## config.mk

```make
export PLATFORM = ihp-sg13g2
export DESIGN_NAME = tmds_gearbox
export DESIGN_NICKNAME = d
export VERILOG_FILES = /design/src/rtl/tmds_gearbox.sv
export SDC_FILE = /design/constraint.sdc
export NUM_CORES = 1
export LEC_CHECK = 0
export BUFFER_PORTS_ARGS = -buffer_cell sg13g2_buf_2
export CORE_ASPECT_RATIO = 1.25
export CORE_MARGIN = 17
export CORE_UTILIZATION = 57
export DETAILED_ROUTE_END_ITERATION = 8
export GPL_ROUTABILITY_DRIVEN = 1
export PLACE_DENSITY_LB_ADDON = 0.15
export SLEW_MARGIN = 25
export SYNTH_ARGS = -nofsm -noshare
export SYNTH_HDL_FRONTEND = slang
export SYNTH_SLANG_ARGS = --single-unit
```

## constraint.sdc

```tcl
create_clock -name clock -period 3.1 [get_ports clock]
set_input_delay 0.62 -clock clock [delete_from_list [all_inputs] [get_ports clock]]
set_output_delay 0.62 -clock clock [all_outputs]
set_load 0.01 [all_outputs]
```

## src/rtl/tmds_gearbox.sv

```systemverilog
// Symbol-to-slice gearbox for the TMDS serialiser path: splits each CHANNELS-wide
// group of 10-bit symbols into RATIO slices, substituting idle symbols on underflow.
module tmds_gearbox #(
  parameter int                     CHANNELS        = 4,
  parameter int                     SLICE_WIDTH     = 5,
  parameter bit                     MSB_SLICE_FIRST = 1'b1,
  parameter logic [CHANNELS*10-1:0] IDLE_SYMBOLS    = {10'b1111100000, {3{10'b1101010100}}}
) (
  input  logic                            clock,
  input  logic                            resetN,
  input  logic [CHANNELS*10-1:0]          symbolData,
  input  logic                            symbolValid,
  output logic                            symbolReady,
  input  logic                            slip,
  input  logic                            clearCount,
  output logic [CHANNELS*SLICE_WIDTH-1:0] sliceData,
  output logic                            symbolStart,
  output logic                            underflow,
  output logic [15:0]                     underflowCount
);

  localparam int            RATIO = 10 / SLICE_WIDTH;
  localparam int            PW    = (RATIO > 1) ? $clog2(RATIO) : 1;
  localparam logic [PW-1:0] LAST  = PW'(RATIO - 1);

  logic [PW-1:0]                   phase_q, phase_d;
  logic [CHANNELS*10-1:0]          hold_q, hold_d;
  logic [CHANNELS*SLICE_WIDTH-1:0] slice_q, slice_d;
  logic                            start_q, start_d;
  logic                            uf_q, uf_d;
  logic [15:0]                     count_q, count_d;

  // Extract slice idx of every channel in a symbol group, honouring slice order.
  function automatic logic [CHANNELS*SLICE_WIDTH-1:0] pick_slice(
    input logic [CHANNELS*10-1:0] grp,
    input logic [PW-1:0]          idx
  );
    logic [CHANNELS*SLICE_WIDTH-1:0] r;
    logic [9:0]                      sym;
    int                              lo;
    r = '0;
    for (int c = 0; c < CHANNELS; c++) begin
      sym = grp[c*10 +: 10];
      lo  = MSB_SLICE_FIRST ? (10 - SLICE_WIDTH * (int'(idx) + 1)) : (SLICE_WIDTH * int'(idx));
      r[c*SLICE_WIDTH +: SLICE_WIDTH] = SLICE_WIDTH'(sym >> lo);
    end
    return r;
  endfunction

  assign symbolReady = resetN & ~slip & (phase_q == LAST);

  // NOTE: every signal gets a default first so no path leaves a value unassigned (no latches).
  always_comb begin
    phase_d = phase_q;
    hold_d  = hold_q;
    slice_d = slice_q;
    start_d = 1'b0;
    uf_d    = 1'b0;
    count_d = count_q;
    if (!slip) begin
      if (phase_q == LAST) begin
        phase_d = '0;
        start_d = 1'b1;
        if (symbolValid) begin
          hold_d = symbolData;
        end else begin
          hold_d = IDLE_SYMBOLS;
          uf_d   = 1'b1;
          if (count_q != 16'hFFFF) count_d = count_q + 16'd1;
        end
        slice_d = pick_slice(hold_d, '0);
      end else begin
        phase_d = phase_q + 1'b1;
        slice_d = pick_slice(hold_q, phase_d);
      end
    end
    // Clear wins over a coincident underflow increment.
    if (clearCount) count_d = '0;
  end

  // NOTE: state updates use non-blocking assignments; reset is synchronous, sampled on the edge.
  always_ff @(posedge clock) begin
    if (!resetN) begin
      phase_q <= LAST;
      hold_q  <= IDLE_SYMBOLS;
      slice_q <= '0;
      start_q <= 1'b0;
      uf_q    <= 1'b0;
      count_q <= '0;
    end else begin
      phase_q <= phase_d;
      hold_q  <= hold_d;
      slice_q <= slice_d;
      start_q <= start_d;
      uf_q    <= uf_d;
      count_q <= count_d;
    end
  end

  assign sliceData      = slice_q;
  assign symbolStart    = start_q;
  assign underflow      = uf_q;
  assign underflowCount = count_q;

endmodule

```

# Word level (Yosys, flattened, before mapping)
# Cells that the tools add are included.
# op_classes
add_sub_neg	4
n_mul	1
n_eq_ne	1
n_shift	4
mux	5
bitwise	6
reduce_logical	5
# op_table
cell	count
right shift 10 x 32 -> 5 bit	4
2-to-1 mux 40 bit	1
2-to-1 mux 20 bit	1
adder 16 x 1 -> 16 bit, second input constant	1
inequality test 16 bit, second input constant	1
subtractor 4 x 5 -> 6 bit, first input constant	1
multiplier 3 x 2 -> 5 bit, first input constant	1
inverter 1 bit	4
AND reduction 4 bit	1
OR reduction 2 bit	2
2-to-1 mux 1 bit	3
OR reduction 3 bit	1
adder 1 x 1 -> 2 bit, second input constant	1
bitwise AND 1 bit	2
AND reduction 2 bit	1
adder 1 bit, second input constant	1
# word_totals
reg_bits	79
input_bits	45

# Depth between registers and ports, before layout
# Gate-level depths: netlist of run 1.
# logic_depth
ltp_word	6
depth_mapped	7
mapped_depth_nobuf	4

# Least setup slack after synthesis of run 1
# Ideal clock, no wire load.
# synth_path
kind	input to output
startpoint	input slip
endpoint	output symbolReady
arrival_time_ps	974
required_time_ps	2480
slack_ps	1506
path_stages	4
n_path_buf	2
cell_sequence	buf_8 > nand2b_1 > buf_2 > nor2_1
# synth_between
elab_chain_len	3
# synth_rtl
element	line	text
start: declaration	14	input logic slip,
inverter 1 bit (no source line)	--	
bitwise AND 1 bit (2 in series)	50	assign symbolReady = resetN & ~slip & (phase_q == LAST);
end: declaration	13	output logic symbolReady,
# Every way passes these cells.

# Worst setup path after layout of run 1
# Ends and elaborated chain as after synthesis.

==> summary by stage, run 1 <==
STA
Setup repair after global routing left no endpoint under its margin. In this run the tightest slew margin relative to its limit is 0.8595. The fmax is 587.0 MHz. In the final timing run, aggregate negative setup slack is 0 ps.

The post-route worst hold slack is 296.8 ps. Setup violations remaining at the end of the flow were counted as 0. After layout, the minimum clock period comes to 1704 ps. The final max-slew violation count is 0. On the final layout, the worst clock skew is 3.536 ps. For the pin with the worst max-slew slack, the measured transition is 352.2 ps.

The max-fanout violation count came to 1. The count of endpoints failing hold in the final timing report is 0. The portion of the clock cycle consumed by the worst path in the final layout is 0.5495.

Drt
Using the TritonRoute via totals, the vias-per-cell ratio works out to 5.432. The highest layer touched by signal routing is Metal5. The number of nets still failing antenna checks after routing is 0. For this block, wires on Metal2 add up to 6.061 mm. After detailed routing, the average wire length per cell comes to 22.27 um.

The initial DRC count is 168. The Metal4 wire length is 570 um. The post-route DRC violation count is 0.

Detailed routing inserted a total of 2602 vias. The first-pass iteration count of the detailed router is 4. Summed over all layers, the routed wires come to 10.67 mm.

The Metal3 wirelength from detailed routing is 4.031 mm.

Clocking
The insertion delay to the later sink of the worst-skew pair is 330 ps. TritonCTS built the clock tree. CTS placed an instance of sg13g2_buf_4 at the clock tree root. For this design, the CTS-stage hold fixing added 0 buffers. Counting every sink on the clock net gives 59. In this run, post-CTS repair resized a total of 0 instances. The number of buffers inserted by post-CTS setup repair is 0. The worst-case clock buffer depth is 2. Counting the buffers created by CTS gives 17. The clock transition at the registers of the reported paths is 30 ps.

The H-tree was split into 4 levels.

Finish
The growth of design area from synthesis to finish is 30.07%. The net total in the final layout is 521. Once layout is done, the placed cells without fillers occupy 6828 um^2. The repair_antennas step left the layout with diodes totalling 0.

In the final layout, the share of cells above drive strength 1 is 0.2213. The final core utilization is 0.7830.

Yosys
Synthesis instantiated 31 different standard cells from the library. sg13g2_dfrbpq_1 takes more of the synthesized area than any other cell. Of the synthesized area, sequential elements account for 0.5507. The warning count from the yosys run is 1. The cell area after synthesis is 5249 um^2. The number of cells produced by synthesis is 312. The post-synthesis register bit count is 59. The most used flip-flop cell after synthesis is sg13g2_dfrbpq_1.

The area share of the leading cell type in the synthesized netlist is 0.5507. By area the synthesized netlist is led by sg13g2_dfrbpq_1, sg13g2_nor2_1, sg13g2_a21oi_1, sg13g2_or3_1, sg13g2_nand2_1. A synthesized cell averages 16.82 um^2.

Global route
For this run the aggregate overflow at the end of global routing stands at 0. For this run, the total global-route usage over all layers was measured as 0.08928. The first-pass GRT wire length is 16.56 mm. The via count of the first global-routing pass was 2670. Entering global routing, the biggest net connects 17 pins. The initial antenna violation count was 0.

Setup path
The critical path launch point type is an input pin. The critical path data required time is 2480 ps. The logic depth of the worst register-to-register path is 4. In this run the worst path has a maximum fanout of 7. The setup slack of the worst register-to-register path is 1730 ps. The critical path is of the in2out type. The critical register-to-register path endpoint is underflowCount[7].

In this run the critical register-to-register path is launched from underflowCount[2]. The kind of capture point of the worst setup path is an output pin. Data arrives at the worst endpoint at 1080 ps.

Placement
In this run the tool buffered the top-level ports with 83 buffer cells. The instance area after placement is 6408 um^2. The HPWL after detailed placement is 8.320 mm. The final estimated routing congestion in global placement is 0.5130.

Power and ir drop
For this design the ratio of total power to cell area is 263.0 nW/um^2. The worst-case IR drop observed on VDD is 0.002257 V. The total power draw is 1.795 mW.

The reported leakage power is 153.1 nW.

Die
For this configuration, the core starts out at a cell density of 0.6020. During tapcell insertion the tool placed 0 well taps. The die covers 16930 um^2.

The x dimension of the die is 119.8 um. The floorplan has 27 rows. The I/O pin total is 84. The core area is 8720 um^2.

The die is 141.3 um tall.

Hold path
The number of stages on the worst hold path is 2. The end point of the worst hold path is sliceData[9]. The hold path startpoint is sliceData[9]. The class of the most critical hold timing path is reg2reg.

Job
The max-cap check violation count is 0.

Status
The flow ran to the end, but the final reports show violations. The checks that failed: max-fanout violations.
layer usage:
layer / GRT usage / vias up
Metal4: 0.008296 / 2
Metal2: 0.2425 / 1100
Metal5: 0 / -
Metal3: 0.1212 / 96
Metal1: - / 1404
cell usage after synthesis (2+ instances only):
| cell type | count |
|---|---|
| sg13g2_dfrbpq_1 | 59 |
| sg13g2_nor2_1 | 39 |
| sg13g2_nand2_1 | 26 |
| sg13g2_a21oi_1 | 25 |
| sg13g2_inv_1 | 22 |
| sg13g2_buf_1 | 16 |
| sg13g2_o21ai_1 | 15 |
| sg13g2_or3_1 | 15 |
| sg13g2_a22oi_1 | 14 |
| sg13g2_nor3_1 | 14 |
| sg13g2_a221oi_1 | 9 |
| sg13g2_nor2b_1 | 8 |
| sg13g2_nand3b_1 | 7 |
| sg13g2_nor4_1 | 6 |
| sg13g2_and2_1 | 4 |
| sg13g2_nand2b_1 | 4 |
| sg13g2_nand3_1 | 4 |
| sg13g2_nand4_1 | 4 |
| sg13g2_mux2_1 | 3 |
| sg13g2_nor3_2 | 3 |
| sg13g2_or4_1 | 3 |
| sg13g2_buf_2 | 2 |
| sg13g2_buf_8 | 2 |
flip-flops by register name, indices dropped and copies added, names as in the netlist:
signal and cells:
phase_q 1, hold_q 20, underflow 1, symbolStart 1, underflowCount 16, sliceData 20
worst max-delay path by stage:
stage	startpoint	to	slack, ps
final	slip	symbolReady	1400
after global routing	slip	symbolReady	1330
after CTS	slip	symbolReady	1400
after detailed placement	slip	underflowCount[7]	1340
after global placement	slip	underflowCount[7]	1390
after floorplan	slip	symbolReady	1510
cell usage in the layout, fill, tap and decap left out:
master and count:
sg13g2_a221oi_1 9, sg13g2_tiehi 59, sg13g2_and3_1 1, sg13g2_and2_1 4
sg13g2_or3_1 15, sg13g2_and4_1 1, sg13g2_o21ai_1 15, sg13g2_or2_1 1
sg13g2_nor3_2 3, sg13g2_nand3b_1 7, sg13g2_nand2_1 26, sg13g2_nor2b_1 8
sg13g2_or4_1 3, sg13g2_inv_1 27, sg13g2_buf_8 16, sg13g2_nor3_1 14
sg13g2_buf_2 83, sg13g2_nand3_1 4, sg13g2_nand2b_1 4, sg13g2_buf_1 25
sg13g2_a22oi_1 14, sg13g2_nor4_1 6, sg13g2_nor2b_2 1, sg13g2_a21oi_1 25
sg13g2_nand4_1 4, sg13g2_dfrbpq_1 59, sg13g2_nor2_1 39, sg13g2_buf_4 1
sg13g2_nand2_2 1, sg13g2_a21oi_2 1, sg13g2_mux2_1 3
final cells by class:
cell class / instances / area [um^2]
multi-input combinational: 209 / 2036
clock inverter: 5 / 27.22
timing repair buffer: 108 / 934.4
inverter: 22 / 119.8
fill: 403 / 1892
tie: 59 / 428.2
sequential: 59 / 2890
clock buffer: 17 / 391.9
worst max-delay path, stage by stage:
cell and delay, ps:
sg13g2_buf_2 70, sg13g2_nand2b_1 180, sg13g2_nor2_1 100, sg13g2_buf_2 110
power breakdown:
part	switching (mW)	internal (mW)	total, mW
registers	0.0102	1.06	1.07
clock network	0.216	0.393	0.609
logic	0.0677	0.0525	0.120
total	0.294	1.50	1.80
through the flow:
step                setup WS, ps  std cells
CTS                         1403        479
floorplan                   1506        370
finish                      1396        479
global route                1333        479
detailed placement          1339        457
global placement            1389        457
cells by family (layout without fill, tap and decap cells):
| logic type | Yosys count | count (layout) | share of synthesized area |
|---|---|---|---|
| and+or+nand+nor | 142 | 142 | 0.2517 |
| AOI/OAI and AO/OA | 64 | 64 | 0.1257 |
| DFF | 59 | 59 | 0.5507 |
| buffers and inverters | 43 | 152 | 0.06015 |
| muxes | 3 | 3 | 0.01037 |
| other | 1 | 59 | 0.001383 |
Power figures use the tool's default switching activity.
==> inputs of run 2 (changes only) <==
Settings changed: ABC_AREA set to 1, CORE_UTILIZATION 57 to 53.
Clock period 3.1 ns to 1.8 ns, I/O delays scaled along.
==> run 2 against run 1 <==
- first-iteration DRC count down 48%
- largest power group unchanged
- synthesized cell count up 3.8%
- clock skew up 3.6 ps
- the flow still finishes with violations (max-fanout violations)
- die area up 5.1%
- critical path depth up 8
- critical path type is now reg2reg
==> summary by stage, run 2 <==
Status
The flow ran to the end, but the final reports show violations. The final reports fail on max-fanout violations.

Yosys
The cell area that synthesis handed to floorplanning was 5218 um^2. Measured against the total synthesized area, the mux share comes to 0. The dominant cell type by area after synthesis is sg13g2_dfrbpq_1.

The commonest cells after synthesis are sg13g2_dfrbpq_1, sg13g2_nand2_1, sg13g2_nand3_1, sg13g2_o21ai_1, sg13g2_nor2_1. The unique cell type count in the Yosys netlist is 22. The combinational family with the most area after synthesis is simple AND/OR/NAND/NOR gates.

After synthesis the netlist holds a flip-flop and latch count of 59. The fraction of the mapped netlist area in compound gates was 0.1344. The share of synthesized area in the top cell type comes to 0.5540. The number of cells produced by synthesis is 324.

For this run, the leading register cell type out of synthesis is sg13g2_dfrbpq_1. Of the total synthesized cell area, the portion taken by AND, OR, NAND and NOR gates is 0.2177. The mean post-synth cell area is 16.11 um^2.

The most frequent cell after synthesis is sg13g2_dfrbpq_1. By area the synthesized netlist is led by sg13g2_dfrbpq_1, sg13g2_nand3_1, sg13g2_o21ai_1, sg13g2_nand2_1, sg13g2_nor2_1. Of the total synthesized cell area, the portion taken by XOR and XNOR cells is 0.03060. The share of the Yosys chip area taken by registers is 0.5540. The warning count from the yosys run is 1.

Setup path
In this run the critical register-to-register path is captured at underflowCount[6]. For the worst setup path, the data arrival time is 1850 ps. The type of the worst setup path is reg2reg.

The critical path starts at underflowCount[1]. The worst register-to-register path begins at underflowCount[1]. The critical path launch point type is a flip-flop. The critical path data required time is 2010 ps. The maximum fanout along the worst path is 8. The worst setup path is captured at a flip-flop.

The logic depth of the worst register-to-register path is 12. The setup slack of the worst register-to-register path is 150 ps.

Die
The well-tap cell count is 0. The die area is 17790 um^2. 84 I/O pins were placed. The die is 122.8 um wide. The initial standard-cell utilization of the core is 0.5582. Measured along the y axis, the die boundary spans 144.9 um.

The floorplan step defined a core boundary enclosing 9348 um^2. The floorplan has 28 rows.

Clocking
The master cell of the clock root buffer is sg13g2_buf_4. TritonCTS built the clock tree. The TritonCTS sink count is 59. Clock-pin slew was measured on the worst setup and hold paths at 30 ps. The later pin in the worst-skew pair is clocked with a latency of 340 ps. The worst-case clock buffer depth is 2. The total CTS buffers is 17. The CTS H-tree depth is 4. The number of buffers added to fix hold violations after cts is 0.

Finish
The antenna diode instance count is 0. Once layout is complete, the utilization of the core stands at 0.7418. The net total in the final layout is 548. Leaving out fill and tap cells, the most frequent cells in the layout are sg13g2_buf_2, sg13g2_tiehi, sg13g2_dfrbpq_1. The area growth from synthesis to layout is 32.89%. Leaving out fill and tap cells, the most frequent cell in the layout is sg13g2_buf_2. The share of layout cells above drive strength 1 is 0.2411.

Global route
The via count of the first global-routing pass is 2639. The global route total overflow is 0. The pin count of the biggest net entering global routing is 17. The initial antenna violation count is 0. The first global-routing pass estimated 16.58 mm of wire. The global router's overall resource usage is 0.08377.

STA
The max-fanout violation count is 1. The total setup violations reported at the end of the flow is 0. The fmax is 607.8 MHz.

The final max-slew violation count is 0. Setup total negative slack on the finished layout was measured at 0 ps. For the pin with the worst max-slew slack, the measured transition is 269.1 ps. Setup repair after global routing left no endpoint under its margin. Of the available clock period, the critical path in the final layout requires 0.9141. Subtracting the final worst setup slack from the clock period gives 1645 ps.

The count of endpoints failing hold in the final timing report is 0. For the final database, setup skew stands at 7.094 ps. The worst slew margin relative to its limit is 0.8927.

Hold path
The end point of the worst hold path is hold_q[31]. Along the worst hold path, the cell count comes to 3. The startpoint identified for the worst hold timing path is symbolData[31]. The class of the most critical hold timing path is in2reg.

Drt
The number of vias per cell is 5.217. The initial DRC count is 87. The routed via count is 2640. The post-route DRC violation count is 0.

After detailed routing, the total wire length is 10.57 mm. The number of nets still failing antenna checks after routing is 0. The first detailed-routing pass ran for 4 iterations. After detailed routing, the average wire length per cell comes to 20.88 um.

Job
The max-cap check violation count is 0.

Power and ir drop
The largest voltage drop on the vdd net is 0.004964 V. The total power draw is 3.131 mW. The power per cell area is 451.5 nW/um^2. The reported leakage power is 183.8 nW.

Placement
The final estimated routing congestion in global placement is 0.5214. The port buffer count is 83. Detailed placement ended at an HPWL of 8.328 mm.
==> run 2: changes by cell type in the layout (fill, tap and decap cells not counted), moves of 7 or more <==
cell	previous run	this run
sg13g2_nor2b_1	8	0
sg13g2_nand3_1	4	41
sg13g2_a221oi_1	9	1
sg13g2_nor2_1	39	30
sg13g2_xnor2_1	0	11
sg13g2_a21oi_1	25	12
sg13g2_nor3_1	14	0
sg13g2_buf_1	25	35
sg13g2_nand2_1	26	42
sg13g2_or3_1	15	0
sg13g2_nand3b_1	7	0
sg13g2_o21ai_1	15	41
sg13g2_nor2_2	0	10
==> run 2: kinds of logic (layout without fill, tap and decap cells) <==
group / count (synthesis) / after routing
AO/OA/AOI/OAI: 73 / 73
AND/OR/NAND/NOR: 134 / 134
XOR/XNOR: 11 / 11
other: 1 / 59
buffers and inverters: 46 / 170
flip-flops: 59 / 59
==> run 2: final cells by class <==
| class | count | area (um^2) |
|---|---|---|
| clock buffer | 17 | 391.9 |
| timing repair buffer | 121 | 1034 |
| tie | 59 | 428.2 |
| inverter | 27 | 161.5 |
| fill | 457 | 2413 |
| multi-input combinational | 218 | 1998 |
| sequential | 59 | 2894 |
| clock inverter | 5 | 27.22 |
==> run 2: metrics by stage <==
step | instances | setup slack, ps | hold WS (ps) | area (um^2)
floorplan | 382 | 125.5 | 272.7 | 5639
global placement | 478 | 164.8 | 284.0 | 6465
detailed placement | 478 | 60.48 | 289.0 | 6465
CTS | 500 | 51.74 | 188.4 | 6884
global route | 506 | 0.9424 | 162.3 | 6935
finish | 506 | 154.6 | 194.3 | 6935
==> run 2: worst max-delay path, cell delays in order, from the launching register on <==
cell,delay (ps)
sg13g2_dfrbpq_2,210
sg13g2_nand2_2,80
sg13g2_nor3_2,90
sg13g2_nand4_1,170
sg13g2_nor3_2,130
sg13g2_nand4_1,150
sg13g2_nor3_2,130
sg13g2_nand3_1,140
sg13g2_buf_2,130
sg13g2_buf_2,120
sg13g2_nand3_1,50
sg13g2_nand2_1,50
sg13g2_nor2_1,70
==> run 2: power breakdown <==
part	total [mW]	switching (mW)	internal, mW
Sequential	1.86	0.0215	1.84
Combinational	0.223	0.133	0.0899
Clock	1.05	0.371	0.677
Total	3.13	0.525	2.61
==> run 2: worst max-delay path by stage <==
stage / end / slack, ps / cells past startpoint
2_1_floorplan: underflowCount[9] / 130 / 12
3_3_place_gp: underflowCount[1] / 160 / 12
3_5_place_dp: underflowCount[6] / 60 / 12
4_1_cts: underflowCount[6] / 50 / 12
5_1_grt: underflowCount[1] / 0.9 / 12
6_report: underflowCount[6] / 150 / 12
==> run 2: repair_timing <==
action / 4_1_cts / 5_1_grt
resized for setup: 0 / 4
setup endpoints to repair: 0 / 8
setup buffers: 0 / 6
==> run 2: layer usage <==
metal,up-vias,global-route usage,routed length [um]
Metal1,1440,-,-
Metal2,1130,0.2263,5826
Metal3,70,0.1223,4337
Metal4,0,0,402
Metal5,-,0,0
==> inputs of run 3 (changes only) <==
Settings changed: CORE_UTILIZATION 53 to 48.
Clock period 1.8 ns to 1.5 ns, I/O delays scaled along.
==> run 3 against run 2 <==
- the flow finishes with violations (max-fanout violations, negative setup slack)
- non-clock buffer count increased by 22
- sequential cell count unchanged
- combinational power grew 30%
- clock skew fell by 4.7 ps
- final area grew 4.9%
- sequential power rose by 20%
- via count is 3.9% higher
- count of clock-buffer cells in the layout rose by 10
- register-to-register slack got worse by 270 ps
==> summary by stage, run 3 (synthesis gave the netlist of run 2 again) <==
Global route
Entering global routing, the biggest net connects 17 pins. The via count of the first global-routing pass is 2829. In the global route stage, overall resource usage came out at 0.08701. The initial antenna violation count is 0. The global route total overflow is 0.

The first global-routing pass estimated 18.11 mm of wire.

Finish
Fill cells in the final layout number 552. The growth of design area from synthesis to finish is 39.43%. The final core utilization is 0.6926. 0 antenna diodes ended up in the layout.

The share of layout cells above drive strength 1 is 0.2639. Leaving out fill and tap cells, the most frequent cells in the layout are sg13g2_buf_2, sg13g2_buf_1, sg13g2_tiehi. The area used by sequential logic in the layout is 2898 um^2. In the final layout, the multi-input gates occupy 2041 um^2. Once layout is complete, the cells apart from fillers number 538. In the final design database the tool counted 570 nets.

The most common library cell in the layout ignoring fill and taps is sg13g2_buf_2.

STA
For the final database, setup skew stands at 2.414 ps. The max-fanout violation count is 1. Dividing the final minimum period by the clock period gives 1.075. The final max-slew violation count came to 0. The total setup violations reported at the end of the flow is 14. The setup total negative slack is -1107 ps. The count of endpoints failing hold in the final timing report came to 0. The setup slack after layout is -112.5 ps. Setup repair after global routing could not meet its margin everywhere. The minimum clock period after layout is 1613 ps.

Timing would allow up to 620.1 MHz. At the pin with the least slew margin, the transition time is 187.4 ps. The worst slew margin relative to its limit is 0.9253.

Hold path
The end point of the worst hold path is hold_q[1]. The startpoint identified for the worst hold timing path is symbolData[1]. The number of stages on the worst hold path is 3. The min-delay analysis places its worst path in the category in2reg.

Placement
The HPWL after detailed placement is 8.939 mm. The final estimated routing congestion in global placement is 0.5192. The port buffer count is 83. In this run, placement finished with an instance count of 490. The post-placement setup slack is -63.63 ps.

Die
The die covers 19160 um^2. The core area is 10510 um^2. During I/O placement, the number of pins put on the boundary was 84. The initial utilization of the core area, before any placement, comes to 0.4967. Across the placement rows, the number of tap cells is 0. The number of standard-cell rows in the floorplan is 30. From bottom edge to top edge, the die measures 150.6 um. Measured along the x axis, the die boundary spans 127.3 um.

Setup path
For this run, the slowest stage of the critical path takes 190 ps. The setup slack of the worst register-to-register path is -110 ps. The worst register-to-register path has a depth of 12. For the worst setup path, the data arrival time is 1820 ps. The launch point of the worst reg-to-reg path is underflowCount[1]. The critical path data required time is 1700 ps. The type of the worst setup path is reg2reg. The critical path launch point type is a flip-flop. The cell type with the highest occurrence count on the critical path is sg13g2_nor3_2. Traced cell by cell, the critical path runs through nand2_2, nor3_2, nand4_1, nor3_2, nand4_1, nor3_2, nand3_1, buf_2, buf_8, nand3_1, nand2_1, nor2_2. Along the worst path, the maximum fanout reaches 5. The largest individual stage delay along the critical path comes from the cell sg13g2_dfrbpq_2. The worst register-to-register path ends at underflowCount[1].

The worst setup path is captured at a flip-flop.

Status
The run finished, with violations left. The final reports fail on max-fanout violations, negative setup slack.

Clocking
The CTS H-tree depth is 4. For the worst-skew pair, the clock arrives at the later sink with an insertion delay of 330 ps. The TritonCTS sink count is 59. The worst-case clock buffer depth is 2. The master cell of the clock root buffer is sg13g2_buf_4.

The number of hold buffers added after CTS was 0. The total CTS buffers is 17. The clock transition at the registers of the reported paths is 30 ps. TritonCTS built the clock tree.

Drt
In this run, the number of DRC markers left after iteration 0 of detailed routing was 224. The routed design has 11.63 mm of wire. The first-pass iteration count of the detailed router is 4. The number of nets still failing antenna checks after routing is 0. The per-cell routed wire length is 21.62 um. In the routed design, unresolved DRC markers number 0. The number of vias per cell is 5.097. The routed layout has 2742 vias.

Job
Across the run, the number of max-cap violations was 0.

Power and ir drop
The design draws 3.882 mW. The largest voltage drop on the vdd net is 0.004770 V. Summed over all cells, the static leakage comes to 238.2 nW. In this run the power density over the cells is 533.6 nW/um^2.
run 3: worst max path at each step:
stage	cells after the start	start	slack, ps	to
floorplan	12	underflowCount[1]	-130	underflowCount[9]
global placement	12	underflowCount[1]	50	underflowCount[9]
detailed placement	12	underflowCount[3]	-60	underflowCount[8]
CTS	12	underflowCount[1]	-30	underflowCount[7]
global route	12	underflowCount[1]	-230	underflowCount[1]
finish	12	underflowCount[1]	-110	underflowCount[1]
run 3: routing by layer:
metal / wire length (um) / track usage / vias up
Metal2: 6839 / 0.2421 / 1181
Metal4: 349 / 0.002760 / 0
Metal3: 4445 / 0.1191 / 68
Metal5: 0 / 0 / -
Metal1: - / - / 1493
run 3: what timing repair did:
item | in CTS | in global routing
setup buffers | 13 | 8
endpoints found under the hold margin | 0 | 0
pin swaps | 2 | 7
resized for setup | 7 | 14
endpoints found under the setup margin | 11 | 17
run 3: worst max-delay path, delay by kind of cell, from the launching register on:
kind          cells  cell delay (ps)
simple gates     10             1060
flops             1              190
buf+inv           2              210
run 3: area by class of cell:
type | count | share of cell area
Clock buffer | 27 | 0.06384
Clock inverter | 5 | 0.003741
Inverter | 27 | 0.02244
Multi-Input combinational cell | 218 | 0.2805
Sequential cell | 59 | 0.3983
Tie cell | 59 | 0.05885
Timing Repair Buffer | 143 | 0.1723
run 3: where the power goes:
group / switching (mW) / internal, mW / total, mW
sequential: 0.0245 / 2.21 / 2.23
clock: 0.474 / 0.886 / 1.36
combinational: 0.171 / 0.119 / 0.290
total: 0.669 / 3.21 / 3.88
run 3: stage by stage:
step / cell area, um^2 / hold slack (ps)
floorplan: 5645 / 272.7
global placement: 6561 / 285.5
detailed placement: 6561 / 290.7
CTS: 7174 / 125.3
global route: 7276 / 116.8
finish: 7276 / 144.4
